### src/rtl/debug_uart_tx_pkg.sv
// Shared constants for the debug-port UART transmitter.
// FSM encoding, framing sizes and the default sync header byte.
package debug_uart_tx_pkg;

  localparam logic [2:0] ST_IDLE  = 3'd0;
  localparam logic [2:0] ST_START = 3'd1;
  localparam logic [2:0] ST_DATA  = 3'd2;
  localparam logic [2:0] ST_STOP  = 3'd3;
  localparam logic [2:0] ST_DONE  = 3'd4;

  localparam logic [7:0] HEADER_BYTE_DEF = 8'hA5;

  localparam int BITS_PER_BYTE = 8;
  localparam int FRAME_BITS    = 10;

  localparam int FRAME_BYTES_BASE = 8;
  localparam int FRAME_BYTES_CSUM = 9;

  localparam int FRAME_LEN_BASE = FRAME_BITS * FRAME_BYTES_BASE;
  localparam int FRAME_LEN_CSUM = FRAME_BITS * FRAME_BYTES_CSUM;

  function automatic logic [7:0] xor_bytes(
    input logic [6:0][7:0] b
  );
    logic [7:0] x;
    x = '0;
    for (int i = 0; i < 7; i++) begin
      x = x ^ b[i];
    end
    return x;
  endfunction

endpackage

### src/rtl/debug_uart_tx_uart_tx_byte.sv
// 8N1 byte serialiser; a start seen in the last stop-bit cycle
// chains the next byte with no idle gap.
module uart_tx_byte
  import debug_uart_tx_pkg::*;
#(
  parameter int CLKS_PER_BIT = 434
) (
  input  logic       clk,
  input  logic       rst_n,
  input  logic       start,
  input  logic [7:0] data,
  output logic       done,
  output logic       tx
);

  localparam int CW = $clog2(CLKS_PER_BIT);
  localparam logic [CW-1:0] CNT_MAX = CW'(CLKS_PER_BIT - 1);
  localparam logic [2:0] LAST_BIT = 3'(BITS_PER_BYTE - 1);

  logic [2:0]    state;
  logic [CW-1:0] cnt;
  logic [2:0]    bit_idx;
  logic [7:0]    shreg;
  logic          wrap;

  assign wrap = (cnt == CNT_MAX);
  assign done = (state == ST_STOP) && wrap;

  always_ff @(posedge clk or negedge rst_n) begin
    if (!rst_n) begin
      state   <= ST_IDLE;
      cnt     <= '0;
      bit_idx <= '0;
      shreg   <= '0;
      tx      <= 1'b1;
    end else begin
      cnt <= (state == ST_IDLE || wrap) ? '0 : cnt + 1'b1;
      unique case (state)
        ST_IDLE: begin
          if (start) begin
            shreg <= data;
            state <= ST_START;
            tx    <= 1'b0;
          end
        end
        ST_START: begin
          if (wrap) begin
            state   <= ST_DATA;
            bit_idx <= '0;
            tx      <= shreg[0];
          end
        end
        ST_DATA: begin
          if (wrap) begin
            if (bit_idx == LAST_BIT) begin
              state <= ST_STOP;
              tx    <= 1'b1;
            end else begin
              bit_idx <= bit_idx + 1'b1;
              shreg   <= shreg >> 1;
              tx      <= shreg[1];
            end
          end
        end
        ST_STOP: begin
          if (wrap) begin
            if (start) begin
              shreg <= data;
              state <= ST_START;
              tx    <= 1'b0;
            end else begin
              state <= ST_IDLE;
            end
          end
        end
        default: begin
          state <= ST_IDLE;
          tx    <= 1'b1;
        end
      endcase
    end
  end

endmodule

### src/rtl/debug_uart_tx.sv
// Snapshots debug ports and sends them as one 8N1 frame.
// Define DEBUG_TX_CHECKSUM_EN to append an XOR checksum byte.
module debug_uart_tx
  import debug_uart_tx_pkg::*;
#(
  parameter int         CLKS_PER_BIT = 434,
  parameter logic [7:0] HEADER_BYTE  = HEADER_BYTE_DEF
) (
  input  logic       clk_i,
  input  logic       nreset_i,
  input  logic [7:0] port1_i,
  input  logic [7:0] port2_i,
  input  logic [7:0] port3_i,
  input  logic [7:0] port4_i,
  input  logic [7:0] port5_i,
  input  logic [7:0] port6_i,
  input  logic [7:0] port7_i,
  input  logic       send_i,
  output logic       busy_o,
  output logic       frame_done_o,
  output logic       tx_o
);

`ifdef DEBUG_TX_CHECKSUM_EN
  localparam int NBYTES = FRAME_BYTES_CSUM;
`else
  localparam int NBYTES = FRAME_BYTES_BASE;
`endif
  localparam logic [3:0] LAST_IDX = 4'(NBYTES - 1);

  logic [2:0]      state;
  logic [3:0]      byte_idx;
  logic [6:0][7:0] snap;
  logic            accept;
  logic            byte_done;
  logic            chain;
  logic            eng_start;
  logic [7:0]      eng_data;

  assign accept    = send_i && !busy_o;
  assign chain     = byte_done && (byte_idx != LAST_IDX);
  assign eng_start = accept || chain;

  // byte_idx names the byte now on the line; chain loads the next one
  always_comb begin
    eng_data = HEADER_BYTE;
    if (!accept) begin
      for (int i = 0; i < 7; i++) begin
        if (byte_idx == 4'(i)) eng_data = snap[i];
      end
`ifdef DEBUG_TX_CHECKSUM_EN
      if (byte_idx == 4'd7) eng_data = xor_bytes(snap);
`endif
    end
  end

  always_ff @(posedge clk_i or negedge nreset_i) begin
    if (!nreset_i) begin
      state        <= ST_IDLE;
      byte_idx     <= '0;
      snap         <= '0;
      busy_o       <= 1'b0;
      frame_done_o <= 1'b0;
    end else begin
      frame_done_o <= 1'b0;
      if (accept) begin
        snap     <= {port7_i, port6_i, port5_i, port4_i,
                     port3_i, port2_i, port1_i};
        byte_idx <= '0;
        busy_o   <= 1'b1;
        state    <= ST_DATA;
      end else if (state == ST_DATA && byte_done) begin
        if (byte_idx == LAST_IDX) begin
          byte_idx     <= '0;
          busy_o       <= 1'b0;
          frame_done_o <= 1'b1;
          state        <= ST_DONE;
        end else begin
          byte_idx <= byte_idx + 1'b1;
        end
      end else if (state == ST_DONE) begin
        state <= ST_IDLE;
      end
    end
  end

  uart_tx_byte #(
    .CLKS_PER_BIT(CLKS_PER_BIT)
  ) u_byte (
    .clk   (clk_i),
    .rst_n (nreset_i),
    .start (eng_start),
    .data  (eng_data),
    .done  (byte_done),
    .tx    (tx_o)
  );

endmodule

### config.mk
export PLATFORM = asap7
export DESIGN_NAME = debug_uart_tx
export DESIGN_NICKNAME = d
export VERILOG_FILES = /design/src/rtl/debug_uart_tx_pkg.sv /design/src/rtl/debug_uart_tx_uart_tx_byte.sv /design/src/rtl/debug_uart_tx.sv
export SDC_FILE = /design/constraint.sdc
export NUM_CORES = 1
export LEC_CHECK = 0
export ABC_AREA = 1
export BUFFER_PORTS_ARGS = -buffer_cell BUFx2_ASAP7_75t_R
export CORE_ASPECT_RATIO = 1.25
export CORE_MARGIN = 3
export CORE_UTILIZATION = 40
export CORNER = TC
export CTS_BUF_LIST = BUFx4_ASAP7_75t_R
export CTS_CLUSTER_DIAMETER = 25
export DETAILED_ROUTE_END_ITERATION = 10
export HOLD_SLACK_MARGIN = 5.0
export MAX_ROUTING_LAYER = M5
export PLACE_DENSITY = 0.64
export SLEW_MARGIN = 30
export SYNTH_ARGS = -nofsm -noshare
export SYNTH_HDL_FRONTEND = slang
export SYNTH_HIERARCHICAL = 1
export SYNTH_MINIMUM_KEEP_SIZE = 0
export SYNTH_SLANG_ARGS = --single-unit
### constraint.sdc
# times in ps, capacitances in fF
create_clock -name clk_i -period 347 [get_ports clk_i]
set_input_delay 34.7 -clock clk_i [delete_from_list [all_inputs] [get_ports clk_i]]
set_output_delay 34.7 -clock clk_i [all_outputs]
set_load 2 [all_outputs]
## After elaboration in Yosys (flattened, before gate mapping)

Index checks and enable logic that the tools add are counted.
Widths: inputs -> output; s select.

| word-level totals | value |
|---|---|
| register bits | 89 |
| bits in latches | 0 |
| RAM bits | 0 |
| ROM bits | 0 |
| bits of input ports | 59 |
| output and inout port bits | 3 |
| logic and storage cells | 105 |
| memories | 0 |

| operators by class | value |
|---|---|
| add/subtract/negate cells | 3 |
| multipliers | 0 |
| div/mod/pow operators | 0 |
| magnitude comparators | 0 |
| equality and inequality tests | 22 |
| shift operators | 0 |
| multiplexer cells | 44 |
| bitwise gates (word level) | 0 |
| reductions and logical operators | 20 |

Operators with widths:

| operator | count |
|---|---|
| $mux 8 | 12 |
| $mux 3 | 12 |
| $pmux 8 s3 | 1 |
| $eq 4x3->1 const B | 4 |
| $mux 1 | 12 |
| $mux 4 | 3 |
| $pmux 3 s4 | 1 |
| $add 9x1->9 const B | 1 |
| $eq 3x2->1 const B | 3 |
| $eq 9x9->1 const B | 1 |
| $mux 9 | 1 |
| $eq 4x2->1 const B | 2 |
| $ne 2x1->1 const B | 4 |
| $reduce_and 4->1 | 2 |
| $eq 3x3->1 const B | 2 |
| $pmux 3 s2 | 1 |
| $reduce_bool 2->1 | 3 |
| $reduce_bool 3->1 | 2 |
| $reduce_and 5->1 | 1 |
| $add 4x1->4 const B | 1 |
| $eq 4x1->1 const B | 1 |
| $logic_and 1x1->1 | 4 |
| $logic_not 4->1 | 1 |
| $ne 2x2->1 const B | 2 |
| 10 further kinds | 12 |

## Depth between registers and ports, before layout

Gate-level depths: netlist (run 1).

| depth | value |
|---|---|
| word-level depth | 12 |
| depth in mapped cells | 12 |
| gate-level depth less buffers | 11 |

## Cells and area by module

Netlist (run 1), hierarchy kept.

Modules (own cells, without submodules):

| module | instances | cells an instance | area an instance (µm²) | sequential area each (µm²) |
|---|---|---|---|---|
| debug_uart_tx | 1 | 337 | 49.412 | 24.261 |
| uart_tx_byte | 1 | 165 | 21.666 | 8.719 |

## Least setup slack after synthesis (run 1)

No wires, ideal clock.

| path | value |
|---|---|
| path type | flip-flop to flip-flop |
| start point | reg u_byte.cnt[3] |
| end point | reg u_byte.shreg[0] |
| library setup time | 23.5 ps |
| arrival | 307.3 ps |
| data required time | 323.5 ps |
| setup slack | 16.2 ps |
| stages on the path, launching flop included | 12 |
| path buffers | 0 |
| period minus slack after synthesis | 330.8 ps |
| cell sequence | DFFASRHQNx1 INVx1 OR3x1 NOR2x2 AND3x1 AO21x1 INVx1 NOR2x1 INVx1 OAI21x1 NAND3x1 NAND2x1 |

| on the way | value |
|---|---|
| longest elaborated chain between the ends | 7 |
| elaborated cells on any way between the ends | 10 |
| classes of those cells | 3 x eq/ne; 3 x mux; 4 x reduce/logical |

Ends and longest elaborated chain:

| item | line | source |
|---|---|---|
| start, declared | debug_uart_tx_uart_tx_byte.sv:21 | `logic [CW-1:0] cnt;` |
| start signal, assigned | debug_uart_tx_uart_tx_byte.sv:37 | `cnt <= (state == ST_IDLE \|\| wrap) ? '0 : cnt + 1'b1;` |
| $eq 9x9->1 (*) | debug_uart_tx_uart_tx_byte.sv:26 | `assign wrap = (cnt == CNT_MAX);` |
| $logic_and 1x1->1 (*) | debug_uart_tx_uart_tx_byte.sv:27 | `assign done = (state == ST_STOP) && wrap;` |
| net byte_done | debug_uart_tx.sv:35 | `logic byte_done;` |
| $logic_and 1x1->1 (*) | debug_uart_tx.sv:41 | `assign chain = byte_done && (byte_idx != LAST_IDX);` |
| $logic_or 1x1->1 (*) | debug_uart_tx.sv:42 | `assign eng_start = accept \|\| chain;` |
| net eng_start | debug_uart_tx.sv:37 | `logic eng_start;` |
| $mux 8 (*) | - |  |
| $mux 8 | - |  |
| $pmux 8 s3 (*) | - |  |
| end signal, assigned | debug_uart_tx_uart_tx_byte.sv:41 | `shreg <= data;` |
| end signal, assigned | debug_uart_tx_uart_tx_byte.sv:60 | `shreg <= shreg >> 1;` |
| end signal, assigned | debug_uart_tx_uart_tx_byte.sv:68 | `shreg <= data;` |
| end, declared | debug_uart_tx_uart_tx_byte.sv:23 | `logic [7:0] shreg;` |

Mark *: on every way through the listed nets, which the timed path passes. The rest lies on a longest branch. The select of a mux whose other input is x is not followed.
A chain may end at the register's enable or synchronous reset.

## Worst setup path after layout (run 1)

| path | value |
|---|---|
| start point | reg u_byte.cnt[2] |
| end point | reg u_byte.shreg[1] |

Same word-level chain as after synthesis.

==> results of run 1 <==
## path summary, 6_finish.rpt
path | start | end | slack, ps
hold / removal | port1_i[4] | snap[4] | 15
max in group asynchronous | nreset_i | snap[23] | 271
hold reg to reg | u_byte/bit_idx[1] | u_byte/bit_idx[1] | 61
setup / recovery | u_byte/cnt[2] | u_byte/shreg[1] | 16
min in group asynchronous | nreset_i | u_byte/cnt[2] | 19
setup reg to reg | u_byte/cnt[2] | u_byte/shreg[1] | 16
## layer usage
metal	wire length (um)	part of all wire [%]
M7	0	0
M5	96	6.1
M6	0	0
M4	141	9.0
M2	517	33
M3	818	52
## critical path, delay by kind of cell (launching register included)
kind | cells | cell delay, ps
simple gates | 6 | 125
buf+inv | 4 | 74
flops | 1 | 72
compound gates | 2 | 36
## where the power goes
group	internal, mW	switching (mW)
Clock	0.0536	0.103
Sequential	0.325	0.0483
Combinational	0.115	0.0980
## cell type report
type                       count  share of cell area [%]
inverter                      56                    2.87
clock buffer                   9                    1.02
timing repair buffer         173                    14.3
clock inverter                 7                   0.532
tap                          108                    3.48
tie                           87                    4.21
multi-input combinational    336                    37.2
sequential                    87                    36.5
## registers in the layout, summed over array words and instances, names as in the netlist
register and count:
snap 56, u_byte/state 2, frame_done_o 1, byte_idx 4, busy_o 1, state 2, u_byte/tx 1, u_byte/shreg 8
u_byte/cnt 9, u_byte/bit_idx 3
## cell families (layout without fill, tap and decap cells)
| group | Yosys count | after routing | synth area share, % |
|---|---|---|---|
| AND/OR/NAND/NOR | 202 | 202 | 27.9 |
| AO/OA/AOI/OAI | 133 | 133 | 19.1 |
| flip-flops | 87 | 87 | 46.4 |
| buffers and inverters | 77 | 245 | 6.22 |
| other | 2 | 87 | 0.123 |
| XOR/XNOR | 1 | 1 | 0.226 |
## stage by stage
stage          cell area [um2]  hold slack, ps  cells  worst slack (ps)
3_3_place_gp              81.8            43.6    749              25.8
6_report                  90.4            14.9    863              16.3
2_1_floorplan             74.8            8.03    587              16.2
3_5_place_dp              81.8            43.5    749              19.1
5_1_grt                   90.4            10.6    863              4.33
4_1_cts                   90.3            12.3    862              13.7
## layout by cell type, fill, tap and decap left out, drive strengths merged, types with 7 or more instances in the layout
cell	n
BUF	182
AOI21	19
DFFASRHQN	87
AND3	42
INV	63
NAND2	56
TIEHI	87
AO21	75
OA21	7
NOR2	66
NAND3	17
OAI21	20
AND2	12
## repair_timing
item                                    4_1_cts  5_1_grt
hold endpoints to repair                     68        0
setup buffers                                 0        1
resized for setup                             0        0
hold buffers                                 97        0
endpoints found under the setup margin        0        1
==> metrics.txt, run 1 <==
IR drop worst, VDD=2.23 mV; number of nets in the final layout=~810; total power of the final layout=0.743 mW; wire length per cell=1.82 um; Site Rows=54; via count of the first global-routing pass=between 5k and 6k; Post-Route Utilization=52.2%; share of final-layout standard cells stronger than drive strength 1=between 30% and 40%; transition at the pin with the smallest max-transition slack=148 ps; detailed-route DRC error count=0; count of final hold-check violations=0; Worst EP arrival=378 ps; fraction of synthesized cell area taken by the top area cell type=46.4%; deepest clock path buffer count=2; dominant synthesized flop cell=DFFASRHQNx1; DRT iter0 DRCs=197; die width=between 15 and 20 um; global-route track usage on M2=9.52%; cell with the most instances after synthesis=DFFASRHQNx1; cell types with the largest area share after synthesis=DFFASRHQNx1, AO21x1, NOR2x1; peak clock frequency supported by timing=3020 MHz; maximum number of pins on one net before global-route repair=42; count of warnings emitted by yosys=33; M3 Track Usage GR=between 10% and 20%; CTS tree=done; unrepaired setup endpoints after global routing=false; layer with the highest usage after global routing=M3; chain of cells forming the critical path=INVx1 > OR3x1 > NOR2x2 > AND3x1 > AO21x1 > INVx1 > NOR2x1 > INVx1 > OAI21x1 > BUFx6f > NAND3x1 > NAND2x1; leakage power total=around 65 nW; time the final worst path needs with I/O delays and setup=331 ps; M4 routing resource usage after global routing=2.24%; number of iterations in the first detailed-routing pass=4; largest area contributor in the netlist=DFFASRHQNx1; power density over cell area=8220 nW/um2; register bit total from synthesis=87; maximum fanout count along the critical path=8; Mean Syn Cell Area=~0.14 um2; Die Ht=20.9 um; number of endpoints failing setup at the final stage=0; part of the Yosys area used for sequential elements=46.4%; area of the multi-input gates=33.6 um2; max-slew violation total from the final report=0; input/output buffers=61; H-tree level count=3; total of fill cells in the finished design=915; synth cell count leaders=DFFASRHQNx1, AO21x1, NOR2x1; final period utilization=95.3%; vias=5191; run status=complete, no violations; n_diodes=0; maximum cell stage delay along the critical path=72 ps; initial core utilization=41.0%; synthesis-to-finish area growth=27.2%; Reg area=33.0 um2; element type at the critical path end=flop; proportion of synthesized flip-flops having asynchronous set or reset=100%; clock slew at reported path FFs=about 27 ps; path type of the worst min-delay path=input pin to flop; crit-path most repeated cell=INVx1; final antenna-violating net count=0; global route total overflow=0; # Max-Cap Violations=0; routability congestion estimate=0.623; post-route clock skew=4.58 ps; Post-Route WL=1570 um; WHS Path Cells=4; average via count per standard cell=~6.0; wire length of the first global-routing pass=2530 um; placeable core region=173 um2; post-synth design cell area=71.1 um2; clock net sink count=87; Worst path slowest cell=DFFASRHQNx1; overall die area=375 um2; Critical Setup Path Class=flop to flop; all-layer global routing usage=6.78%; required time reported for the critical path endpoint=394 ps; Inserted Clock Buffers=9; number of cells on the worst reg-to-reg path=12; number of instances in the synthesized netlist=502; number of top-level pins=62; crit path launch type=flop; setup total negative slack=0 ps; post-DP HPWL=1190 um; clock root buffer master=BUFx4; worst slew margin relative to its limit=53.8%; Clk Latency, worst-skew pair=66 ps; number of distinct library cell variants in the gate-level netlist after synthesis=29
Note: power is estimated with default switching activity, not from simulation.
==> run 2, diff against run 1 <==
--- a/config.mk
+++ b/config.mk
@@ -9,14 +9,14 @@
 export BUFFER_PORTS_ARGS = -buffer_cell BUFx2_ASAP7_75t_R
 export CORE_ASPECT_RATIO = 1.25
 export CORE_MARGIN = 3
-export CORE_UTILIZATION = 40
+export CORE_UTILIZATION = 30
 export CORNER = TC
 export CTS_BUF_LIST = BUFx4_ASAP7_75t_R
 export CTS_CLUSTER_DIAMETER = 25
 export DETAILED_ROUTE_END_ITERATION = 10
 export HOLD_SLACK_MARGIN = 5.0
 export MAX_ROUTING_LAYER = M5
-export PLACE_DENSITY = 0.64
+export PLACE_DENSITY = 0.52
 export SLEW_MARGIN = 30
 export SYNTH_ARGS = -nofsm -noshare
 export SYNTH_HDL_FRONTEND = slang
==> run 2 against run 1 <==
  * Cell area up 0.69%
  * Power up 1.4%
  * Cell count up 1.9%
  * Critical path depth down 1
  * Register-to-register slack about the same
  * Clock skew up 0.54 ps
  * Critical endpoint is now u_byte/shreg[2]
  * Largest power group unchanged
  * Highest routed layer unchanged
==> metrics.txt, run 2 (synthesis gave the netlist of run 1 again) <==
number of iterations in the first detailed-routing pass=4; all-layer global routing usage=a little under 6%; via count of the first global-routing pass=5116; vias=5147; Worst path slowest cell=DFFASRHQNx1; detailed-route DRC error count=0; path type of the worst min-delay path=input pin to asynchronous set/reset pin; element type at the critical path end=flop; Reg-to-Reg End=u_byte/shreg[2]; run status=complete, no violations; average via count per standard cell=5.86; post-CTS setup buffers=0; clock net sink count=87; maximum fanout count along the critical path=8; count of final hold-check violations=0; chain of cells forming the critical path=INVx3 > NAND2x2 > NOR2x1 > INVx1 > AO21x1 > INVx1 > NOR2x1 > INVx1 > OAI21x1 > NAND3x1 > NAND2x1; setup total negative slack=0 ps; number of cells on the worst reg-to-reg path=11; maximum number of pins on one net before global-route repair=51; Die Ht=around 23 um; number of endpoints failing setup at the final stage=0; n_diodes=0; overall die area=459 um2; Worst EP arrival=393 ps; wire length of the first global-routing pass=2650 um; share of final-layout standard cells stronger than drive strength 1=approximately 30%; worst slew margin relative to its limit=63.3%; wl on M2=567 um; commonest cells after routing, fill and taps aside=BUFx2, DFFASRHQNx1, TIEHIx1; power density over cell area=8270 nW/um2; clock root buffer master=BUFx4; leakage power total=64.9 nW; post-route clock skew=5.12 ps; top register by number of flip-flops=snap; peak clock frequency supported by timing=between 3000 and 4000 MHz; IR drop worst, VDD=2.39 mV; required time reported for the critical path endpoint=408 ps; placeable core region=230 um2; deepest clock path buffer count=2; Post-Route WL=~1600 um; wire length per cell=1.87 um; Largest register FFs=56; proportion of power drawn by the clock network=22.2%; most common cell after layout, fill and taps aside=BUFx2; largest registers in the final layout=snap (56), u_byte/cnt (9), u_byte/shreg (8); synthesis-to-finish area growth=28.1%; maximum cell stage delay along the critical path=89 ps; Reg power frac=49.5%; Site Rows=62; time the final worst path needs with I/O delays and setup=between 300 and 400 ps; Clk Latency, worst-skew pair=67 ps; transition at the pin with the smallest max-transition slack=117 ps; total net switching power=0.257 mW; switching part of the total=between 30% and 40%; CTS tree=done; global route total overflow=0; die width=19.8 um; M4 routed wirelength=155 um; initial core utilization=31.0%; M3 wirelength from detailed routing=837 um; input/output buffers=61; post-DP HPWL=between 1000 and 1500 um; final period utilization=95.5%; max-slew violation total from the final report=0; total of fill cells in the finished design=1129; number of top-level pins=62; DRT iter0 DRCs=92; crit-path most repeated cell=INVx1; setup slack of the most critical reg-to-reg path=between 15 and 20 ps; final antenna-violating net count=0; Inserted Clock Buffers=9; Cell Int Power=0.496 mW; crit path launch type=flop; routability congestion estimate=0.646; unrepaired setup endpoints after global routing=false; number of nets in the final layout=809; Critical Setup Path Class=flop to flop; # Max-Cap Violations=0; clock slew at reported path FFs=27 ps; total power of the final layout=0.753 mW; H-tree level count=3; critical register-to-register path startpoint=byte_idx[2]; Combinational Power Share=28.3%
[run 2: cell type report]
type                            count  area [um2]  share of cell area [%]
Clock buffer                        9       0.919                    1.01
Clock inverter                      7       0.598                   0.657
Inverter                           56        2.60                    2.85
Multi-Input combinational cell    336        33.6                    36.9
Sequential cell                    87        33.0                    36.2
Tap cell                          124        3.62                    3.97
Tie cell                           87        3.81                    4.18
Timing Repair Buffer              173        12.9                    14.2
[run 2: how the worst max path moves through the flow]
stage                  startpoint         endpoint  slack (ps)  depth (start not counted)
global placement      byte_idx[2]  u_byte/shreg[7]          25                         11
CTS                   byte_idx[2]  u_byte/shreg[2]          15                         11
floorplan           u_byte/cnt[3]  u_byte/shreg[0]          16                         11
global route          byte_idx[2]  u_byte/shreg[0]         0.4                         11
detailed placement  u_byte/cnt[2]  u_byte/shreg[2]          20                         11
finish                byte_idx[2]  u_byte/shreg[2]          15                         11
[run 2: power groups by stage]
stage	logic (mW)	clock network [mW]	registers (mW)
global placement	0.195	0	0.381
CTS	0.215	0.171	0.373
global route	0.228	0.180	0.377
detailed placement	0.196	0	0.381
floorplan	0.162	0	0.373
finish	0.213	0.167	0.373
[run 2: what timing repair did]
item / in CTS / in global routing
hold buffers: 98 / 0
resized for setup: 0 / 0
endpoints found under the hold margin: 80 / 0
[run 2: metal layers]
layer / global-route usage [%] / share of wire (%) / up-vias
M1: - / - / 2051
M6: - / 0 / 0
M7: - / 0 / -
M5: 1.93 / 5.2 / 0
M2: 8.57 / 34 / 2828
M4: 2.05 / 9.4 / 50
M3: 9.27 / 51 / 218
[run 2: worst max-delay path, delay by kind of cell (launching register included)]
kind | cells | cell delay (ps)
DFF | 1 | 89
AOI/OAI and AO/OA | 2 | 67
and+or+nand+nor | 5 | 106
buffers and inverters | 4 | 62
[run 2: stage by stage]
step	utilization (%)	setup WS [ps]	cells	hold slack, ps	area (um2)
final	39.6	15.5	879	6.82	91.0
after global routing	39.6	0.434	879	5.01	91.0
after CTS	39.6	15.3	879	5.57	91.0
after detailed placement	35.9	20.1	765	59.7	82.4
after global placement	35.9	25.3	765	58.7	82.4
after floorplan	-	16.2	587	8.03	74.8
